`src/rtl/alu_issue_wb.sv`:
```
// rtl/alu_issue_wb.sv - issue/writeback stage around the multi-cycle ALU execute stage
module alu_issue_wb #(
    parameter int          N       = 32,
    parameter int          MUL_LAT = 34,
    parameter int          SHF_LAT = 33,
    parameter int          ALU_LAT = 1,
    parameter logic [5:0]  IDLE_OP = 6'b111111
) (
    input  logic          clk,
    input  logic          rst,
    input  logic          in_valid,
    output logic          in_ready,
    input  logic [5:0]    in_funct,
    input  logic [N-1:0]  in_a,
    input  logic [N-1:0]  in_b,
    output logic [5:0]    alu_oper,
    output logic [N-1:0]  alu_src0,
    output logic [N-1:0]  alu_src1,
    input  logic [N-1:0]  alu_dst_lo,
    input  logic [N-1:0]  alu_dst_hi,
    output logic          out_valid,
    input  logic          out_ready,
    output logic [N-1:0]  out_lo,
    output logic [N-1:0]  out_hi,
    output logic          out_hi_we,
    output logic          out_err,
    output logic [N-1:0]  hi_reg,
    output logic [N-1:0]  lo_reg,
    output logic          busy
);

    localparam logic [5:0] F_ADD  = 6'b100000;
    localparam logic [5:0] F_SUB  = 6'b100010;
    localparam logic [5:0] F_MUL  = 6'b000010;
    localparam logic [5:0] F_MULT = 6'b011000;
    localparam logic [5:0] F_AND  = 6'b100100;
    localparam logic [5:0] F_OR   = 6'b100101;
    localparam logic [5:0] F_XOR  = 6'b100110;
    localparam logic [5:0] F_NOR  = 6'b100111;
    localparam logic [5:0] F_SLLV = 6'b000100;
    localparam logic [5:0] F_SRLV = 6'b000110;

    // Counter holds "cycles left minus one", so LAT=1 gives a single EXEC cycle.
    localparam logic [5:0] MUL_LM1 = 6'(MUL_LAT - 1);
    localparam logic [5:0] SHF_LM1 = 6'(SHF_LAT - 1);
    localparam logic [5:0] ALU_LM1 = 6'(ALU_LAT - 1);

    typedef enum logic [1:0] {
        S_IDLE = 2'd0,
        S_EXEC = 2'd1,
        S_DONE = 2'd2
    } state_t;

    state_t      state;
    state_t      state_nxt;
    logic [5:0]  cnt;
    logic        supported;
    logic [5:0]  lat_m1;
    logic        exec_mult;

    // Decode the incoming funct into "supported" and its latency class.
    always_comb begin
        supported = 1'b1;
        lat_m1    = ALU_LM1;
        case (in_funct)
            F_ADD, F_SUB, F_AND, F_OR, F_XOR, F_NOR: lat_m1 = ALU_LM1;
            F_MUL, F_MULT:                           lat_m1 = MUL_LM1;
            F_SLLV, F_SRLV:                          lat_m1 = SHF_LM1;
            default: begin
                supported = 1'b0;
                lat_m1    = 6'd0;
            end
        endcase
    end

    // alu_oper is held at the in-flight funct for all of EXEC, so it identifies MULT.
    assign exec_mult = (alu_oper == F_MULT);

    assign in_ready  = (state == S_IDLE);
    assign busy      = (state != S_IDLE);
    assign out_valid = (state == S_DONE);

    // State register.
    always_ff @(posedge clk or posedge rst) begin
        if (rst) begin
            state <= S_IDLE;
        end else begin
            state <= state_nxt;
        end
    end

    // Next-state logic: accept in IDLE, count down in EXEC, wait for downstream in DONE.
    always_comb begin
        state_nxt = state;
        case (state)
            S_IDLE: begin
                if (in_valid) begin
                    state_nxt = supported ? S_EXEC : S_DONE;
                end
            end
            S_EXEC: begin
                if (cnt == 6'd0) begin
                    state_nxt = S_DONE;
                end
            end
            S_DONE: begin
                if (out_ready) begin
                    state_nxt = S_IDLE;
                end
            end
            default: state_nxt = S_IDLE;
        endcase
    end

    // Operand/oper launch, latency countdown, result capture and HI/LO update.
    always_ff @(posedge clk or posedge rst) begin
        if (rst) begin
            alu_oper  <= IDLE_OP;
            alu_src0  <= '0;
            alu_src1  <= '0;
            cnt       <= 6'd0;
            out_lo    <= '0;
            out_hi    <= '0;
            out_hi_we <= 1'b0;
            out_err   <= 1'b0;
            hi_reg    <= '0;
            lo_reg    <= '0;
        end else begin
            case (state)
                S_IDLE: begin
                    if (in_valid) begin
                        if (supported) begin
                            alu_oper <= in_funct;
                            alu_src0 <= in_a;
                            alu_src1 <= in_b;
                            cnt      <= lat_m1;
                        end else begin
                            out_lo    <= '0;
                            out_hi    <= '0;
                            out_hi_we <= 1'b0;
                            out_err   <= 1'b1;
                        end
                    end
                end
                S_EXEC: begin
                    if (cnt == 6'd0) begin
                        out_lo    <= alu_dst_lo;
                        out_hi    <= exec_mult ? alu_dst_hi : '0;
                        out_hi_we <= exec_mult;
                        out_err   <= 1'b0;
                        if (exec_mult) begin
                            hi_reg <= alu_dst_hi;
                            lo_reg <= alu_dst_lo;
                        end
                        // Dropping back to IDLE_OP guarantees an oper edge before the next op.
                        alu_oper  <= IDLE_OP;
                    end else begin
                        cnt <= cnt - 6'd1;
                    end
                end
                default: ;
            endcase
        end
    end

endmodule

```
`config.mk`:
```
export PLATFORM = asap7
export DESIGN_NAME = alu_issue_wb
export DESIGN_NICKNAME = d
export VERILOG_FILES = /design/src/rtl/alu_issue_wb.sv
export SDC_FILE = /design/constraint.sdc
export NUM_CORES = 1
export LEC_CHECK = 0
export BUFFER_PORTS_ARGS = -buffer_cell BUFx4_ASAP7_75t_R
export CAP_MARGIN = 0
export CORE_MARGIN = 1
export CORE_UTILIZATION = 48
export CORNER = BC
export CTS_CLUSTER_SIZE = 30
export DETAILED_ROUTE_END_ITERATION = 10
export GPL_TIMING_DRIVEN = 1
export PLACE_DENSITY = 0.78
export SETUP_SLACK_MARGIN = 2.0
export SLEW_MARGIN = 20
export SYNTH_ARGS = -nofsm -noshare
export SYNTH_HDL_FRONTEND = slang
export SYNTH_SLANG_ARGS = --single-unit
```
`constraint.sdc`:
```
# times in ps, capacitances in fF
create_clock -name clk -period 560 [get_ports clk]
set_input_delay 28 -clock clk [delete_from_list [all_inputs] [get_ports clk]]
set_output_delay 28 -clock clk [all_outputs]
set_load 5 [all_outputs]
```
### Yosys cells after proc, flatten, opt, wreduce, memory -nomap -nowiden

Cells that the tools add are included.

* $add $sub $neg: 1
* eq/ne operators: 19
* muxes and demuxes: 30
* reductions and logical operators: 13

Operator list (number)
* 2-to-1 mux 32 bit: 5
* case mux 32 bit (2 select lines): 2
* equality test 6 bit (second input constant): 6
* 2-to-1 mux 6 bit: 6
* case mux 6 bit (2 select lines): 3
* equality test 6 x 3 -> 1 bit (second input constant): 2
* equality test 6 x 5 -> 1 bit (second input constant): 2
* AND reduction 4 bit: 3
* OR reduction 10 bit: 1
* AND reduction 3 bit: 3
* 2-to-1 mux 2 bit: 4
* != test 2 bit (second input constant): 4
* 2-to-1 mux 1 bit: 7
* equality test 6 x 2 -> 1 bit (second input constant): 1
* logical NOT 6 bit: 1
* case mux 2 bit (3 select lines): 1
* subtractor 6 x 1 -> 6 bit (second input constant): 1
* != test 2 x 1 -> 1 bit (second input constant): 2
* case mux 1 bit (2 select lines): 2
* nonzero test 2 bit: 2
* OR reduction 2 bit: 2
* equality test 2 x 1 -> 1 bit (second input constant): 1
* equality test 2 bit (second input constant): 1
* logical NOT 2 bit: 1

* bits in registers: 208
* input bits: 138
* output and inout port bits: 203
* word-level logic and storage cells: 74

### Depth between registers and ports, before layout

Gate-level depths: netlist (run 1).

* depth in word-level cells: 6
* mapped depth: 8
* mapped depth without buffers: 6

### Least setup slack after synthesis (run 1)

No wires, ideal clock.

* path type: flip-flop to flip-flop
* start: register alu_oper[4]
* end: register lo_reg[10]
* setup time: 14.7 ps
* arrival time: 196.6 ps
* data required time: 545.3 ps
* path slack: 348.7 ps
* stages on the path, launching flop included: 9
* path buffers: 3
* period minus slack after synthesis: 211.3 ps
* cells stage by stage: DFFASRHQNx1 -> INVx1 -> AND4x1 -> BUFx2 -> NAND3x1 -> BUFx2 -> BUFx2 -> NAND2x1 -> OA21x2

* word-level cells in the longest chain between the ends: 2

RTL lines
* start: declaration: RTL line 16 `output logic [5:0] alu_oper,`
* start signal: assignment: RTL line 133 `alu_oper <= in_funct;`
* equality test 6 x 5 -> 1 bit: RTL line 77 `assign exec_mult = (alu_oper == F_MULT);`
* AND reduction 3 bit (no source line)
* end signal: assignment: RTL line 153 `lo_reg <= alu_dst_lo;`
* end: declaration: RTL line 28 `output logic [N-1:0] lo_reg,`

No other way between the ends.
A chain may end at the register's enable or synchronous reset.

### Final worst setup path (run 1)

* start: register state[0]
* end: register hi_reg[19]

* word-level cells in the longest chain between the ends: 2

RTL lines
* start: declaration: RTL line 54 `state_t state;`
* start signal: assignment: RTL line 88 `state <= state_nxt;`
* equality test 2 x 1 -> 1 bit: RTL line 129 `case (state)`
* AND reduction 3 bit (no source line)
* end signal: assignment: RTL line 152 `hi_reg <= alu_dst_hi;`
* end: declaration: RTL line 27 `output logic [N-1:0] hi_reg,`

No other way between the ends.

==> metrics.yaml, run 1 <==
run_status: "finished, final reports clean"
drtIter0Drc: 361
pwr-share-seq_pct: 28.5
cp-end-kind: "flop"
critPathTopFamily: "simple AND/OR/NAND/NOR gates"
hold_viol: 0
fin_util_pct: 74.9
ff_latch_area_sq_um: 78.8
dr_total_vias: 13709
dr_wl_m4_um: 719
m2_length_um: 1330
grt_util_all_layers_pct: 13.1
gr-total-overflow: 0
cts.path.max_buffers: 3
min_period_over_period_pct: 64.3
switching_power_mw: 0.817
p_clk_share_pct: 22.9
wl_m3_um: 2090
p_per_area_nw_per_um2: 9960
io-pin-count: 341
drc: 0
syn_inst: 1040
p_sw_share_pct: 36.2
startpoint_type: "flop"
crit_type: "reg2reg"
nNetsFinal: 2076
cts.sinks: 208
skew_ps: 5.51
arrival_ps: 417
die_area_sq_um: 383
clock_latency_ps: 71
cp.depth: 6
die_h_um: 19.6
cp.required_ps: 617
rsz0062_at_grt: "no"
grt_max_degree: 117
syn_area_sq_um: 148
holdCritPathClass: "in2async"
grt_pass1_wl_um: 6620
cts.clk_slew.worst_paths_ps: 13
root_buffer: "BUFx4"
post-route-min-period_ps: 360
dpl_worst_slack_ps: 212
ir_worst_vdd_v: 0.00315
cts_tree: "done"
vias_per_cell: 6.58
grt_pass1_vias: 12556
ant_nets: 0
htree_num_levels: 1
max_stage_delay_ps: 79
p_leak_nw: 125
cts_buffers: 24
most-common-layout-cells: "BUFx2 (398), BUFx4 (343), INVx1 (211), DFFASRHQNx1 (208), TIEHIx1 (208)"
avgSynthCellArea_sq_um: 0.142
tightest_slew_ps: 236
portBuffers: 340
core_sq_um: 302
fill_cells: 1298
cts_setup_buffers: 0
r2r_cells: 6
ys_types: 29
multi_input_area_sq_um: 53.4
dpl.hpwl_um: 2510
ys_ff_latch: 208
die_x_um: 19.6
row_count: 64
finalWirelength_um: 4330
path_cells: "INVx1 > AND4x1 > NAND3x2 > BUFx6f > OA21x2 > BUFx2"
finalWorstSetupSlack_ps: 200
seq_area_frac_synth_pct: 53.3
start_util_pct: 49.0
finalSetupViolations: 0
cp_slowest_cell: "AND4x1"
yosys_warnings: 1
slew_violations: 0
first_pass_iters: 4
comb_power_share_pct: 48.6
cp.buffers_inverters: 3
intPower_mw: 1.44
drive_gt1_share_pct: 54.5
antenna_cells: 0
maxSlewHeadroom_pct: 26.3
max_clock_freq_ghz: 2.78
syn_to_final_growth_pct: 53.0
cap_violations: 0
cp_max_fo: 88
layout_commonest_cell: "BUFx2"
wl_per_cell_um: 2.08
power_mw: 2.25
place.gp.congestion: 0.561
fin_tns_setup_ps: 0
-- cells by family (layout without fill, tap and decap cells) --
family	Yosys count	in the layout	synth area share (%)
flops	208	208	53.3
simple gates	175	175	10.5
buf+inv	293	1000	10.7
other cells	1	208	0.0295
compound gates	363	363	25.5
-- layout make-up --
| type | count | share of cell area [%] |
|---|---|---|
| repair buffers | 746 | 28.8 |
| well taps | 128 | 1.65 |
| multi-input cells | 538 | 23.6 |
| inverters | 212 | 4.11 |
| flip-flops and latches | 208 | 34.8 |
| clock buffers | 42 | 3.05 |
| tie cells | 208 | 4.02 |
-- per-stage QoR --
stage / cell area [sq um] / hold slack [ps] / std cells
after floorplan: 157 / 32.6 / 1247
after global placement: 190 / 39.7 / 1645
after detailed placement: 190 / 39.7 / 1645
after CTS: 222 / -24.6 / 2026
after global routing: 226 / 0.262 / 2082
final: 226 / 2.95 / 2082
-- metal layers --
metal / track usage (%) / share of wire [%] / vias up
M1: - / - / 4963
M2: 28.7 / 31 / 7240
M3: 26.1 / 48 / 1285
M4: 6.33 / 17 / 221
M5: 3.72 / 4.5 / 0
M6: 0 / 0 / 0
M7: 0 / 0 / -
-- final timing paths --
kind	slack, ps	endpoint	start
min	3	alu_src1[28]	rst
max reg2reg	200	hi_reg[19]	state[0]
min in group clk	5	alu_oper[3]	in_funct[0]
max	200	hi_reg[19]	state[0]
min reg2reg	40	alu_oper[4]	alu_oper[4]
max in group asynchronous	410	lo_reg[12]	rst
-- Yosys cell counts (all sizes together) --
cell	instances	share of area, %
AND2	15	0.89
AND3	68	4.0
AND4	4	0.28
AND5	1	0.079
AO21	131	8.2
AO211	1	0.16
AO221	3	0.30
AOI21	9	0.71
AOI211	3	0.35
AOI22	1	0.098
BUF	81	4.5
DFFASRHQN	208	53
INV	212	6.3
NAND2	73	4.3
NAND3	1	0.11
NOR2	6	0.35
OA21	133	9.2
OA211	73	5.8
OA22	1	0.098
OAI21	7	0.55
OAI22	1	0.098
OR2	2	0.12
OR3	4	0.24
OR5	1	0.079
TIEHI	1	0.030
-- power groups by stage --
stage,clock network (mW),registers [mW],logic (mW)
floorplan,0,0.641,0.667
global placement,0,0.648,0.927
detailed placement,0,0.650,0.932
CTS,0.519,0.641,1.06
global route,0.536,0.648,1.13
finish,0.517,0.643,1.09
-- tightest hold or removal path, stage by stage --
cell,delay (ps)
BUFx2,11
BUFx4,17
BUFx2,15
INVx4,6
BUFx16f,16
-- repair_timing --
item / 4_1_cts / 5_1_grt
gates resized for setup: 0 / 0
hold buffers: 339 / 54
endpoints found under the setup margin: 0 / 0
endpoints found under the hold margin: 133 / 52
No activity file was read; power rests on OpenSTA's default activity.
==> run 2, diff against run 1 <==
- CORE_UTILIZATION: 48 -> 53
- PLACE_DENSITY: 0.78 -> 0.82
- clock period: 560 -> 370 ps (I/O delays scaled with it)
==> run 2 against run 1 <==
Clock skew grew 0.10 ps; clock-buffer cell count grew 1; core utilization grew 9.9 points; design area grew 2.9%; via count grew 6.6%; fmax grew 13%.
==> metrics.yaml, run 2 (synthesis gave the netlist of run 1 again) <==
cts.path.max_buffers: 3  # unchanged
cts.clk_slew.worst_paths_ps: 11  # about the same
crit_path_start: "state[0]"
dpl.hpwl_um: 2560  # +2.2%
worstReg2RegEnd: "out_hi[7]"
wl_per_cell_um: 2.22  # +6.6%
grt_pass1_wl_um: 6610  # -0.23%
maxSlewHeadroom_pct: 50.4  # +24 points
pwr-share-seq_pct: 28.7  # +0.2 points
run_status: "finished, final reports clean"
antenna_cells: 0  # unchanged
cts_setup_buffers: 0  # unchanged
core_sq_um: 275  # -9.1%
ant_nets: 0  # unchanged
syn_to_final_growth_pct: 57.4
first_pass_iters: 4  # unchanged
p_sw_share_pct: 37.5  # +1.3 points
tightest_slew_ps: 159  # -77.1 ps
die_area_sq_um: 350  # -8.5%
cts_tree: "done"
holdPathEnd: "alu_src0[21]"
p_leak_nw: 129  # +3.3%
drtIter0Drc: 448  # +24%
cp_max_fo: 67  # -24%
clock_latency_ps: 73  # +2 ps
intPower_mw: 2.14  # +49%
r2r-start: "state[0]"
hold_viol: 0  # unchanged
start_util_pct: 53.9  # +4.9 points
comb_power_share_pct: 49.7  # +1.1 points
grt_max_degree: 95  # -19%
ff_latch_area_sq_um: 78.8  # unchanged
gr-total-overflow: 0  # unchanged
cts_hold_buf: 340  # +0.29%
hold_depth: 5
layout_commonest_cell: "BUFx2"
rsz0062_at_grt: "no"
arrival_ps: 377  # -41 ps
grt_pass1_vias: 12803  # +2.0%
worstHoldStart: "in_a[21]"
drc: 0  # unchanged
portBuffers: 340  # unchanged
htree_num_levels: 1  # unchanged
cts_buffers: 25  # +4.2%
multi_input_area_sq_um: 53.4  # unchanged
most-common-layout-cells: "BUFx2 (491), BUFx4 (343), INVx1 (211), DFFASRHQNx1 (208), TIEHIx1 (208)"
rrSetupSlack_ps: 50  # -149 ps
slew_violations: 0  # unchanged
p_per_area_nw_per_um2: 14700  # +48%
die_h_um: 18.7  # -4.3%
dpl_worst_slack_ps: 93.7  # -119 ps
r2r_cells: 5  # -1
p_clk_share_pct: 21.6  # -1.3 points
skew_ps: 5.62  # +0.104 ps
finalWirelength_um: 4830  # +11%
cp-end-kind: "flop"
drive_gt1_share_pct: 56.7  # +2.2 points
finalWorstSetupSlack_ps: 50.4  # -149 ps
root_buffer: "BUFx4"
cap_violations: 0  # unchanged
crit_type: "reg2reg"
die_x_um: 18.7  # -4.3%
ir_worst_vdd_v: 0.00750  # +140%
grt_util_all_layers_pct: 14.5  # +1.4 points
holdCritPathClass: "in2reg"
switching_power_mw: 1.29  # +58%
io-pin-count: 341  # unchanged
startpoint_type: "flop"
max_clock_freq_ghz: 3.13  # +13%
post-route-min-period_ps: 320  # -40.6 ps
cp.required_ps: 427  # -190 ps
dr_total_vias: 14613  # +6.6%
vias_per_cell: 6.72  # +2.0%
fin_tns_setup_ps: 0  # unchanged
cts_resized: 0  # unchanged
postLayoutCellArea_sq_um: 233  # +2.9%
row_count: 61  # -4.7%
cts.sinks: 208  # unchanged
dpl-instance-area_sq_um: 191  # +0.31%
nNetsFinal: 2173  # +4.7%
min_period_over_period_pct: 86.4  # +22 points
finalSetupViolations: 0  # unchanged
fill_cells: 976  # -25%
place.gp.congestion: 0.579  # +3.2%
fin_hold_ws_ps: 1.37  # -1.58 ps
-- run 2: changes by cell type in the layout (fill, tap and decap cells not counted) --
| cell | delta |
|---|---|
| BUFx6f | +1 |
| BUFx12 | -4 |
| INVx3 | +1 |
| BUFx2 | +93 |
| INVx5 | +1 |
| BUFx3 | +7 |
-- run 2: per-stage QoR --
| step | util (%) | power (mW) | std cells |
|---|---|---|---|
| after CTS | 80.8 | 3.32 | 2032 |
| final | 84.8 | 3.43 | 2175 |
| after global placement | 69.4 | 2.39 | 1647 |
| after global routing | 84.8 | 3.51 | 2175 |
| after floorplan | - | 1.98 | 1247 |
| after detailed placement | 69.4 | 2.40 | 1647 |
-- run 2: worst max-delay path, cell delays in order (launching register included) --
cell         delay, ps
DFFASRHQNx1         67
AND2x2              33
OA211x2             58
OAI21x1             23
BUFx6f              26
AO21x2              32
-- run 2: power groups by stage --
stage / sequential (mW) / clock, mW / combinational (mW)
final: 0.985 / 0.741 / 1.71
after CTS: 0.973 / 0.733 / 1.61
after detailed placement: 0.987 / 0 / 1.41
after global routing: 0.991 / 0.764 / 1.75
after global placement: 0.984 / 0 / 1.40
after floorplan: 0.971 / 0 / 1.01
-- run 2: area by class of cell --
type                       count  share of cell area [%]
multi-input combinational    538                    22.9
timing repair buffer         842                    31.0
inverter                     212                    4.00
tie                          208                    3.90
clock buffer                  43                    2.72
sequential                   208                    33.8
clock inverter                 2                  0.0751
tap                          122                    1.53
-- run 2: metal layers --
metal	GRT usage, %	share of wire (%)	up-vias	wire length (um)
M7	0	0	-	0
M6	0	0	0	0
M5	4.02	5.0	2	243
M4	6.73	17	260	832
M3	29.5	50	1567	2400
M2	31.6	28	7624	1350
M1	-	-	5160	-
-- run 2: how the worst max path moves through the flow --
stage             endpoint  slack, ps  cells past startpoint
2_1_floorplan  alu_oper[0]         76                      1
3_3_place_gp    out_hi[15]         97                      5
3_5_place_dp    out_hi[20]         94                      5
4_1_cts          out_hi[5]         92                      5
5_1_grt          out_hi[7]         62                      5
6_report         out_hi[7]         50                      5
==> run 3, diff against run 2 <==
- CORE_UTILIZATION: 53 -> 57
- PLACE_DENSITY: 0.82 -> 0.87
- clock period: 370 -> 380 ps (I/O delays scaled with it)
==> run 3 against run 2 <==
Fmax decreased by 1.7%; combinational power decreased by 4%; die area decreased by 6.3%; critical path type unchanged; sequential cell count unchanged; critical path depth increased by 3; clock skew increased by 0.26 ps; design area decreased by 2.2%.
==> metrics.yaml, run 3 (synthesis gave the netlist of run 1 again) <==
run_status: "finished, final reports clean"
min_period_over_period_pct: 85.6  # -0.80 points
maxSlewHeadroom_pct: 36.8  # -14 points
p_leak_nw: 126  # -2.4%
switching_power_mw: 1.26  # -2.4%
grt_util_all_layers_pct: 15.8  # +1.3 points
cts.sinks: 208  # unchanged
max_stage_delay_ps: 68  # +2 ps
core_sq_um: 255  # -7.0%
cts.clk_slew.worst_paths_ps: 15  # +3 ps
holdCritPathClass: "in2reg"
grt_pass1_wl_um: 6750  # +2.2%
ir_worst_vdd_v: 0.00662  # -12%
fin_hold_ws_ps: 2.18  # +0.810 ps
intPower_mw: 2.11  # -1.6%
slew_violations: 0  # unchanged
final_cells: 2102  # -3.4%
p_per_area_nw_per_um2: 14800  # +0.30%
grt_pass1_vias: 12904  # +0.79%
die_x_um: 18.1  # -3.2%
cts_buffers: 24  # -4.0%
place.gp.congestion: 0.575  # -0.60%
comb_power_share_pct: 48.8  # -0.9 points
path_cells: "INVx1 > BUFx3 > AND4x1 > NAND3x2 > BUFx6f > NAND2x1 > OA21x2 > BUFx2"
start_util_pct: 57.9  # +4.1 points
die_h_um: 18.1  # -3.2%
row_count: 59  # -3.3%
multi_input_area_sq_um: 53.4  # unchanged
io-pin-count: 341  # unchanged
cts.path.max_buffers: 3  # unchanged
most-common-layout-cells: "BUFx2 (425), BUFx4 (343), INVx1 (211), DFFASRHQNx1 (208), TIEHIx1 (208)"
p_clk_share_pct: 22.5  # +0.9 points
crit_type: "reg2reg"
first_pass_iters: 4  # unchanged
cp_slowest_cell: "DFFASRHQNx1"
cp_max_fo: 72  # +7.5%
vias_per_cell: 6.95  # +3.4%
startpoint_type: "flop"
wl_per_cell_um: 2.37  # +6.9%
finalWirelength_um: 4990  # +3.3%
fill_cells: 774  # -21%
syn_to_final_growth_pct: 54.0
htree_num_levels: 1  # unchanged
drc: 0  # unchanged
hold_viol: 0  # unchanged
gr-total-overflow: 0  # unchanged
cp.buffers_inverters: 4  # +3
skew_ps: 5.88  # +0.262 ps
post-route-min-period_ps: 325  # +5.61 ps
drive_gt1_share_pct: 55.2  # -1.5 points
cp.required_ps: 437  # +9 ps
cts_tree: "done"
max_clock_freq_ghz: 3.08  # -1.7%
cts_resized: 0  # unchanged
cp-end-kind: "flop"
cap_violations: 0  # unchanged
nNetsFinal: 2105  # -3.1%
portBuffers: 340  # unchanged
critPathTopFamily: "buffers and inverters"
finalWorstSetupSlack_ps: 54.8  # +4.39 ps
dr_total_vias: 14605  # -0.055%
fin_tns_setup_ps: 0  # unchanged
placedCellCount: 1640  # -0.43%
tightest_slew_ps: 202  # +43.7 ps
drtIter0Drc: 520  # +16%
fin_util_pct: 89.2  # +4.4 points
die_area_sq_um: 328  # -6.3%
p_sw_share_pct: 37.3  # -0.18 points
clock_latency_ps: 72  # about the same
ant_nets: 0  # unchanged
pwr-share-seq_pct: 28.7  # about the same
dpl_worst_slack_ps: 104  # +10.1 ps
grt_max_degree: 98  # +3.2%
layout_commonest_cell: "BUFx2"
dpl.hpwl_um: 2500  # -2.2%
ff_latch_area_sq_um: 78.8  # unchanged
root_buffer: "BUFx4"
rsz0062_at_grt: "no"
antenna_cells: 0  # unchanged
finalSetupViolations: 0  # unchanged
arrival_ps: 382  # +5 ps
-- run 3: cell types whose count changed in the layout (fill, tap and decap cells not counted) --
cell / previous run / this run
BUFx12: 1 / 4
BUFx16f: 2 / 1
BUFx2: 491 / 425
BUFx3: 15 / 14
BUFx6f: 4 / 2
INVx3: 1 / 0
INVx5: 1 / 0
-- run 3: layout make-up --
cell class                 count  area share, %
sequential                   208           34.6
timing repair buffer         775           29.4
multi-input combinational    538           23.4
inverter                     212           4.09
clock buffer                  43           2.99
tap                          118           1.51
tie                          208           3.99
-- run 3: worst paths after layout --
path,start,end,slack [ps],cells past startpoint
worst max-delay path,state[0],lo_reg[24],55,8
worst min-delay path,in_a[16],alu_src0[16],2,5
worst max register to register,state[0],lo_reg[24],55,8
worst min register to register,alu_oper[4],alu_oper[4],40,1
max in group asynchronous,rst,out_hi[28],298,7
min in group asynchronous,rst,alu_oper[3],10,6
-- run 3: power by group through the flow --
stage | sequential [mW] | clock, mW | combinational, mW
after floorplan | 0.945 | 0 | 0.983
after global placement | 0.962 | 0 | 1.35
after detailed placement | 0.966 | 0 | 1.36
after CTS | 0.952 | 0.746 | 1.56
after global routing | 0.970 | 0.779 | 1.68
final | 0.966 | 0.756 | 1.64
-- run 3: layer usage --
metal  up-vias  global-route usage [%]  wire length, um  share of wire (%)
M1        5022                       -                -                  -
M2        7568                    34.3             1340                 27
M3        1781                    33.0             2560                 51
M4         234                    6.58              881                 18
M5           0                    3.85              203                4.1
M6           0                       0                0                  0
M7           -                       0                0                  0
-- run 3: worst min-delay path, cell delays in order --
cell and delay [ps]:
BUFx2 11, BUFx4 17, BUFx2 13, OA21x2 16, BUFx2 12
-- run 3: repair_timing --
| action | in CTS | in global routing |
|---|---|---|
| hold buffers | 339 | 79 |
| endpoints found under the hold margin | 217 | 88 |
| setup buffers | 0 | 0 |
-- run 3: through the flow --
stage / area, sq um / power [mW]
3_5_place_dp: 190 / 2.33
5_1_grt: 228 / 3.43
4_1_cts: 222 / 3.26
3_3_place_gp: 190 / 2.32
6_report: 228 / 3.37
2_1_floorplan: 157 / 1.93
